`src/rtl/baud_gen_frac.sv`:
```
// Fractional UART baud generator.
// Produces an oversample tick (os_tick) every divisor(+carry) clocks and a bit
// tick (baud_tick) on every OSR-th oversample tick, plus the oversample phase.
// Optional feature macro: BAUD_FRAC_EN adds the fractional accumulator; when it
// is undefined the frac port is ignored and every period is divisor_reg clocks.
module baud_gen_frac #(
    parameter int unsigned DIV_W     = 16,
    parameter int unsigned FRAC_W    = 4,
    parameter int unsigned OSR       = 16,
    parameter int unsigned RESET_DIV = 651
) (
    input  logic                    clk,
    input  logic                    rst,
    input  logic                    enable,
    input  logic                    load_divisor,
    input  logic [DIV_W-1:0]        divisor,
    input  logic [FRAC_W-1:0]       frac,
    output logic                    os_tick,
    output logic                    baud_tick,
    output logic [$clog2(OSR)-1:0]  os_phase,
    output logic                    active
);

    localparam int unsigned        PH_W        = $clog2(OSR);
    localparam logic [DIV_W-1:0]   ResetDivV   = DIV_W'(RESET_DIV);
    localparam logic [PH_W-1:0]    PhaseLast   = PH_W'(OSR - 1);

    logic [DIV_W-1:0] div_q;
    logic [DIV_W-1:0] cnt_q;
    logic [PH_W-1:0]  phase_q;
    logic             os_tick_q;
    logic             baud_tick_q;

    logic             run;
    logic             extra;       // one extra clock in the current period
    logic [DIV_W:0]   period_m1;   // P-1, one bit wider so 2^DIV_W-1 + 1 fits
    logic             period_end;

    assign run        = enable && (div_q != '0);
    assign period_m1  = {1'b0, div_q} + {{DIV_W{1'b0}}, extra} - (DIV_W+1)'(1);
    assign period_end = run && ({1'b0, cnt_q} == period_m1);

`ifdef BAUD_FRAC_EN
    logic [FRAC_W-1:0] frac_q;
    logic [FRAC_W-1:0] acc_q;
    logic              extra_q;
    logic [FRAC_W:0]   acc_sum;

    assign acc_sum = {1'b0, acc_q} + {1'b0, frac_q};
    assign extra   = extra_q;

    // Fractional accumulator: its carry stretches the following period by one clock.
    always_ff @(posedge clk or posedge rst) begin
        if (rst) begin
            frac_q  <= '0;
            acc_q   <= '0;
            extra_q <= 1'b0;
        end else if (load_divisor) begin
            frac_q  <= frac;
            acc_q   <= '0;
            extra_q <= 1'b0;
        end else if (period_end) begin
            acc_q   <= acc_sum[FRAC_W-1:0];
            extra_q <= acc_sum[FRAC_W];
        end
    end
`else
    logic unused_frac;

    assign extra       = 1'b0;
    assign unused_frac = ^frac;
`endif

    // Divisor register, period counter, oversample phase and registered ticks.
    always_ff @(posedge clk or posedge rst) begin
        if (rst) begin
            div_q       <= ResetDivV;
            cnt_q       <= '0;
            phase_q     <= '0;
            os_tick_q   <= 1'b0;
            baud_tick_q <= 1'b0;
        end else if (load_divisor) begin
            // Abandon the current bit: restart counting, suppress any tick.
            div_q       <= divisor;
            cnt_q       <= '0;
            phase_q     <= '0;
            os_tick_q   <= 1'b0;
            baud_tick_q <= 1'b0;
        end else begin
            os_tick_q   <= period_end;
            baud_tick_q <= period_end && (phase_q == PhaseLast);
            if (period_end) begin
                cnt_q   <= '0;
                phase_q <= (phase_q == PhaseLast) ? '0 : phase_q + PH_W'(1);
            end else if (run) begin
                cnt_q   <= cnt_q + DIV_W'(1);
            end
        end
    end

    assign os_tick   = os_tick_q;
    assign baud_tick = baud_tick_q;
    assign os_phase  = phase_q;
    assign active    = run;

endmodule

```
`config.mk`:
```
export PLATFORM = ihp-sg13g2
export DESIGN_NAME = baud_gen_frac
export DESIGN_NICKNAME = d
export VERILOG_FILES = /design/src/rtl/baud_gen_frac.sv
export SDC_FILE = /design/constraint.sdc
export NUM_CORES = 1
export LEC_CHECK = 0
export BUFFER_PORTS_ARGS = -buffer_cell sg13g2_buf_1
export CORE_UTILIZATION = 59
export CTS_BUF_LIST = sg13g2_buf_4 sg13g2_buf_8
export CTS_CLUSTER_DIAMETER = 80
export CTS_CLUSTER_SIZE = 8
export DETAILED_ROUTE_END_ITERATION = 6
export PLACE_DENSITY = 0.79
export SYNTH_ARGS = -nofsm -noshare
export SYNTH_HDL_FRONTEND = slang
export SYNTH_SLANG_ARGS = --single-unit
```
`constraint.sdc`:
```
create_clock -name clk -period 2.25 [get_ports clk]
set_input_delay 0.45 -clock clk [delete_from_list [all_inputs] [get_ports clk]]
set_output_delay 0.45 -clock clk [all_outputs]
set_load 0.005 [all_outputs]
```
==> qor.log, run 1 <==
[cts] post-CTS setup buffers 0
[min_path] beginning of the worst hold path os_phase[2]$_DFFE_PP0P_
[logic_synthesis] warnings from Yosys 1
[sta] portion of the clock cycle consumed by the worst path in the final layout 0.900
[place] cell count after placement 286
[finish] net count of the finished layout 321
[die] die width 118 um
[grt] all-layer global routing usage 0.0716
[setup_path] stage delay of the slowest cell on the critical path 300 ps
[finish] area occupied by registers 1860 um2
[sta] headroom to the max-slew limit 0.881
[drt] final WL 6.72 mm
[setup_path] Worst setup SP type flip-flop
[logic_synthesis] fraction of synthesized cell area taken by the top area cell type 0.455
[die] Die Height 118 um
[logic_synthesis] total standard cell area after synthesis 4090 um2
[sta] Final Hold Slack 308 ps
[logic_synthesis] dominant cells by area after synthesis sg13g2_dfrbpq_1, sg13g2_mux2_1, sg13g2_xor2_1
[die] num rows 21
[logic_synthesis] sequential area share after synthesis 0.455
[finish] Inserted Diodes 0
[logic_synthesis] xor and xnor area share after synthesis 0.0852
[die] Core Region 6550 um2
[finish] final design utilization 0.680
[grt] pin count of the biggest net entering global routing 9
[logic_synthesis] multiplexer share of the synthesized area 0.0577
[cts] CTS sink cnt 38
[min_path] Worst Hold Endpoint baud_tick$_DFF_PP0_
[logic_synthesis] synthesized instance count 253
[place] Detailed Place HPWL 5.29 mm
[pwr] Leakage Power 151 nW
[sta] actual transition at the worst max-transition pin 299 ps
[setup_path] capturing point of the worst reg2reg path os_phase[1]$_DFFE_PP0P_
[cts] TritonCTS clock tree built
[pwr] cell-internal power 1.14 mW
[outcome] status finished clean
[drt] routed wl Metal4 112 um
[grt] gr ovfl total 0
[finish] final-layout fill cell count 322
[cts] deepest level of the CTS H-tree 3
[finish] fraction of final layout cells sized beyond drive strength 1 0.0404
[setup_path] Setup crit end kind flip-flop
[pwr] fraction of power consumed by sequential logic 0.700
[run] MaxCap Viol Count 0
[cts] cts repair resizes 0
[grt] antenna violations before repair 0
[die] boundary pin count 31
[sta] Final Skew 4.86 ps
[cts] count of hold-fix buffers inserted at cts 0
[setup_path] RR Startpoint div_q[7]$_DFFE_PP1P_
[logic_synthesis] Most used DFF post-synth sg13g2_dfrbpq_1
[pwr] Net Sw Frac 0.170
[die] number of tap cells inserted 0
[drt] number of routed nets with antenna violations 0
[logic_synthesis] dominant combinational cell family by area after synthesis simple AND/OR/NAND/NOR gates
[finish] non-filler cells in the finished layout 297
[place] last weighted congestion value of the routability-driven placer 0.463
[setup_path] worst setup slack for register-to-register paths 230 ps
[sta] post-route minimum period 2020 ps
[cts] cell at the root of the clock tree sg13g2_buf_4
[drt] post-DR vias/cell 6.32
[sta] setup violators final 0
[setup_path] critical-path cell list nand2b_1 > nor4_2 > nand3_1 > mux2_1 > nor4_2 > nand4_1 > buf_1 > buf_1 > or3_1 > a21oi_1
[cts] number of buffers on the longest clock path 2
[pwr] share of total power in combinational logic 0.083
[drt] DR pass1 iterations 4
[finish] synthesis-to-layout area growth 8.92%
[logic_synthesis] cell type with the largest total area after synthesis sg13g2_dfrbpq_1
[logic_synthesis] Syn Nets 277
[logic_synthesis] fraction of the mapped netlist area in compound gates 0.0750
[pwr] clock network fraction of design power 0.217
[drt] routed length on Metal3 2.75 mm
[setup_path] Setup Crit Path Kind flip-flop to flip-flop
[setup_path] cell class contributing the biggest share of worst-path delay simple AND/OR/NAND/NOR gates
[drt] wire per inst 22.6 um
[drt] DRC marker count from the first detailed-route iteration 136
[die] Initial Utilization 0.624
[sta] setup TNS 0 ps
[finish] final instance area 4450 um2
[logic_synthesis] Distinct cells, synth 29
[drt] residual DRC count 0
[sta] max-fanout violation count 0
[setup_path] Max stage delay cell, worst path sg13g2_nor4_2
[sta] Final Hold Viols 0
[setup_path] critical path data required time 2350 ps
[pwr] Peak supply drop 0.00608 V
[setup_path] count of cells along the worst register-to-register path 10
[pwr] total net switching power 0.234 mW
[die] total die area 14000 um2
[cts] worst skew pair latency 220 ps
[place] number of port buffers 26
[pwr] PwrDens 309 nW/um2
[logic_synthesis] post-synthesis average cell area 16.2 um2
[finish] total area of multi-input combinational cells 2080 um2
[sta] final slew viol count 0
[place] dpl ws 270 ps
[cts] clock slew at reported path FFs 40 ps
[drt] routed length on Metal2 3.86 mm
[grt] via count of the first global-routing pass 1846
[setup_path] Critical Path AT 2120 ps
[logic_synthesis] Yosys reg bits 38
[setup_path] Setup crit start div_q[7]$_DFFE_PP1P_
[logic_synthesis] simple-gate share of the synthesized area 0.290
[min_path] number of cells traversed by the worst hold path 1
[sta] setup repair after global routing missed its margin no
[cts] clock buffers created by TritonCTS 9
[drt] total number of vias 1877
[sta] maximum achievable frequency 494 MHz
[setup_path] Crit Path Max Fanout 8
[place] area of placed instances 4310 um2
[pwr] post-route total power 1.38 mW
[min_path] worst min-delay path category flip-flop to flip-flop
[grt] wire length of the first global-routing pass 11.2 mm
[setup_path] Crit path buffers/inverters 2
[sta] post-route worst setup slack 225 ps
## cells in the final DEF (no fill, tap or decap)
master	Yosys	routed
sg13g2_nor3_1	10	10
sg13g2_o21ai_1	12	12
sg13g2_buf_1	5	41
sg13g2_nor4_2	2	2
sg13g2_a21oi_1	13	13
sg13g2_mux2_1	13	13
sg13g2_nand2b_1	7	7
sg13g2_or2_1	3	3
sg13g2_dfrbpq_1	38	38
sg13g2_nand2_1	20	20
sg13g2_a21o_1	4	4
sg13g2_a221oi_1	2	2
sg13g2_nor2b_1	5	5
sg13g2_and2_1	7	7
sg13g2_nand3_1	9	9
sg13g2_xor2_1	14	14
sg13g2_buf_4	2	9
sg13g2_nor2_1	27	27
sg13g2_nor3_2	1	1
sg13g2_or3_1	3	3
sg13g2_or4_1	4	4
sg13g2_and4_1	3	3
sg13g2_and3_1	2	2
sg13g2_nor4_1	7	7
sg13g2_xnor2_1	10	10
sg13g2_nand3b_1	5	5
sg13g2_inv_1	14	16
sg13g2_nand4_1	10	10
## Yosys cell counts (all sizes together), types with 5 or more instances
master	count
nand3b	5
nand4	10
nor2	27
nand3	9
nor4	9
o21ai	12
xnor2	10
nor3	11
dfrbpq	38
mux2	13
nand2b	7
xor2	14
inv	14
buf	8
a21oi	13
and2	7
nor2b	5
nand2	20
## flip-flops by register name (all words and copies together) (netlist names)
name / flops
cnt_q: 16
div_q: 16
os_phase: 4
baud_tick: 1
os_tick: 1
## layout make-up
type,count,area share
repair buffers,41,0.0668
flip-flops and latches,38,0.418
inverters,14,0.0171
clock buffers,9,0.0293
multi-input cells,193,0.466
clock inverters,2,0.00244
## how the worst max path moves through the flow
stage,endpoint,slack [ps],cells after the start
3_3_place_gp,baud_tick$_DFF_PP0_,360,10
2_1_floorplan,os_phase[3]$_DFFE_PP0P_,620,9
6_report,os_phase[1]$_DFFE_PP0P_,230,10
5_1_grt,os_phase[1]$_DFFE_PP0P_,30,10
4_1_cts,os_phase[1]$_DFFE_PP0P_,250,10
3_5_place_dp,os_phase[1]$_DFFE_PP0P_,270,10
## worst register-to-register path, stage delays in order (launching register included)
cell	delay [ps]
sg13g2_dfrbpq_1	260
sg13g2_nand2b_1	180
sg13g2_nor4_2	300
sg13g2_nand3_1	160
sg13g2_mux2_1	180
sg13g2_nor4_2	140
sg13g2_nand4_1	150
sg13g2_buf_1	160
sg13g2_buf_1	140
sg13g2_or3_1	150
sg13g2_a21oi_1	70
## power groups by stage
stage                     combinational, mW  clock, mW  sequential, mW
after floorplan                      0.0872          0           0.966
after global placement                0.110          0           0.972
after detailed placement              0.114          0           0.973
after CTS                             0.115      0.305           0.963
after global routing                  0.129      0.334           0.965
final                                 0.115      0.298           0.963
## cell families after synthesis
| family | after synthesis |
|---|---|
| xor+xnor | 24 |
| mux | 13 |
| flops | 38 |
| buf+inv | 22 |
| compound gates | 31 |
| simple gates | 125 |
## routing by layer
metal | global-route usage | part of all wire | up-vias
Metal4 | 0 | 0.017 | 0
Metal3 | 0.0991 | 0.41 | 34
Metal1 | - | - | 998
Metal2 | 0.200 | 0.57 | 845
Metal5 | 0 | 0 | -
(Power assumes the default switching activity.)
==> run 2, diff against run 1 <==
Clock period 2.25 ns to 2.1 ns, I/O delays scaled along.
==> qor.log, run 2 (synthesized netlist as in run 1, its figures left out) <==
[outcome] status finished clean [unchanged]
[grt] antenna violations before repair 0 [unchanged]
[setup_path] critical path data required time 2210 ps [was 2350 ps]
[cts] deepest level of the CTS H-tree 3 [unchanged]
[finish] commonest cells after routing, fill and taps aside sg13g2_buf_1, sg13g2_dfrbpq_1, sg13g2_nor2_1 [unchanged]
[sta] Final Hold Viols 0 [unchanged]
[setup_path] Setup crit end kind flip-flop [unchanged]
[sta] setup TNS 0 ps [unchanged]
[drt] number of routed nets with antenna violations 0 [unchanged]
[finish] leading cell type in the layout, fill and taps excluded sg13g2_buf_1 [unchanged]
[grt] GR Util Metal3 0.103 [was 0.0991]
[drt] post-DR vias/cell 6.30 [was 6.32]
[drt] total number of vias 1895 [was 1877]
[cts] count of hold-fix buffers inserted at cts 0 [unchanged]
[pwr] clock network fraction of design power 0.219 [was 0.217]
[die] boundary pin count 31 [unchanged]
[drt] DR pass1 iterations 4 [unchanged]
[sta] setup repair after global routing missed its margin no [unchanged]
[setup_path] Critical Path AT 2080 ps [was 2120 ps]
[grt] Metal4 GRT Util 0 [unchanged]
[grt] Metal2 Track Usage GR 0.199 [was 0.200]
[pwr] cell-internal power 1.22 mW [was 1.14 mW]
[sta] max-fanout violation count 0 [unchanged]
[drt] wire per inst 22.3 um [was 22.6 um]
[grt] via count of the first global-routing pass 1921 [was 1846]
[pwr] share of total power in combinational logic 0.084 [was 0.083]
[drt] residual DRC count 0 [unchanged]
[drt] DRC marker count from the first detailed-route iteration 99 [was 136]
[place] last weighted congestion value of the routability-driven placer 0.467 [was 0.463]
[pwr] post-route total power 1.48 mW [was 1.38 mW]
[die] Initial Utilization 0.624 [unchanged]
[cts] TritonCTS clock tree built [unchanged]
[sta] portion of the clock cycle consumed by the worst path in the final layout 0.937 [was 0.900]
[finish] synthesis-to-layout area growth 9.67% [was 8.92%]
[place] number of port buffers 26 [unchanged]
[cts] clock buffers created by TritonCTS 9 [unchanged]
[cts] number of buffers on the longest clock path 2 [unchanged]
[finish] final design utilization 0.684 [was 0.680]
[sta] headroom to the max-slew limit 0.853 [was 0.881]
[pwr] PwrDens 330 nW/um2 [was 309 nW/um2]
[sta] Final Skew 5.47 ps [was 4.86 ps]
[grt] wire length of the first global-routing pass 11.2 mm [unchanged]
[grt] busiest metal layer after global routing Metal2 [unchanged]
[die] num rows 21 [unchanged]
[setup_path] Setup Crit Path Kind flip-flop to flip-flop [unchanged]
[grt] all-layer global routing usage 0.0724 [was 0.0716]
[finish] fraction of final layout cells sized beyond drive strength 1 0.0432 [was 0.0404]
[sta] actual transition at the worst max-transition pin 368 ps [was 299 ps]
[run] MaxCap Viol Count 0 [unchanged]
[pwr] Net Sw Frac 0.173 [was 0.170]
[pwr] total net switching power 0.256 mW [was 0.234 mW]
[cts] cell at the root of the clock tree sg13g2_buf_4 [unchanged]
[place] Detailed Place HPWL 5.24 mm [was 5.29 mm]
[die] die width 118 um [unchanged]
[finish] Inserted Diodes 0 [unchanged]
[cts] CTS sink cnt 38 [unchanged]
[die] Die Height 118 um [unchanged]
[finish] net count of the finished layout 325 [was 321]
[sta] maximum achievable frequency 508 MHz [was 494 MHz]
[sta] setup violators final 0 [unchanged]
[sta] post-route minimum period 1970 ps [was 2020 ps]
[min_path] worst min-delay path category flip-flop to flip-flop [unchanged]
[die] number of tap cells inserted 0 [unchanged]
[drt] final WL 6.70 mm [was 6.72 mm]
[cts] cts repair resizes 0 [unchanged]
[finish] final-layout fill cell count 327 [was 322]
[setup_path] Crit Path Max Fanout 8 [unchanged]
[grt] pin count of the biggest net entering global routing 9 [unchanged]
[cts] post-CTS setup buffers 0 [unchanged]
[die] Core Region 6550 um2 [unchanged]
[pwr] Leakage Power 148 nW [was 151 nW]
[cts] clock slew at reported path FFs 40 ps [about the same]
[cts] worst skew pair latency 230 ps [was 220 ps]
[setup_path] Worst setup SP type flip-flop [unchanged]
[pwr] fraction of power consumed by sequential logic 0.697 [was 0.700]
[grt] gr ovfl total 0 [unchanged]
[pwr] Peak supply drop 0.00192 V [was 0.00608 V]
[sta] final slew viol count 0 [unchanged]
[die] total die area 14000 um2 [unchanged]
-- run 2: cell count changes in the layout (fill, tap and decap cells not counted), sizes merged --
cell	delta
buf	+4
-- run 2: metrics by stage --
| step | cells | hold slack (ps) | worst slack (ps) | area [um2] |
|---|---|---|---|---|
| final | 301 | 317 | 132 | 4490 |
| after global placement | 288 | 303 | 239 | 4330 |
| after detailed placement | 288 | 310 | 163 | 4330 |
| after global routing | 301 | 297 | 7.50 | 4490 |
| after floorplan | 253 | 293 | 469 | 4090 |
| after CTS | 299 | 313 | 139 | 4470 |
-- run 2: final timing paths --
path | start | endpoint | slack, ps | cells past startpoint
min | os_phase[2]$_DFFE_PP0P_ | baud_tick$_DFF_PP0_ | 320 | 1
max in group asynchronous | rst | baud_tick$_DFF_PP0_ | 1140 | 4
min in group asynchronous | rst | cnt_q[4]$_DFFE_PP0P_ | 460 | 2
min reg2reg | os_phase[2]$_DFFE_PP0P_ | baud_tick$_DFF_PP0_ | 320 | 1
max | div_q[7]$_DFFE_PP1P_ | os_phase[3]$_DFFE_PP0P_ | 130 | 8
max reg2reg | div_q[7]$_DFFE_PP1P_ | os_phase[3]$_DFFE_PP0P_ | 130 | 8
-- run 2: power by group through the flow --
stage          Clock (mW)  Combinational, mW  Sequential (mW)
6_report            0.325              0.124             1.03
5_1_grt             0.365              0.138             1.03
4_1_cts             0.332              0.123             1.03
3_5_place_dp            0              0.122             1.04
3_3_place_gp            0              0.118             1.04
2_1_floorplan           0             0.0935             1.04
-- run 2: cell type report --
cell class | instances | area (um2) | area share
Clock buffer | 9 | 131 | 0.0291
Clock inverter | 2 | 10.9 | 0.00243
Inverter | 14 | 76.2 | 0.0170
Multi-Input combinational cell | 193 | 2080 | 0.463
Sequential cell | 38 | 1860 | 0.415
Timing Repair Buffer | 45 | 328 | 0.0732
-- run 2: critical path, stage by stage, from the launching register on --
cell and delay (ps):
sg13g2_dfrbpq_1 260, sg13g2_nand2b_1 170, sg13g2_nor4_1 350, sg13g2_and2_1 170, sg13g2_a221oi_1 110, sg13g2_nor4_1 230, sg13g2_nand4_1 260, sg13g2_nor3_2 140
sg13g2_mux2_1 180
-- run 2: metal layers --
| layer | routed length [um] | vias to the layer above |
|---|---|---|
| Metal1 | - | 1001 |
| Metal4 | 124 | 0 |
| Metal3 | 2860 | 37 |
| Metal5 | 0 | - |
| Metal2 | 3720 | 857 |
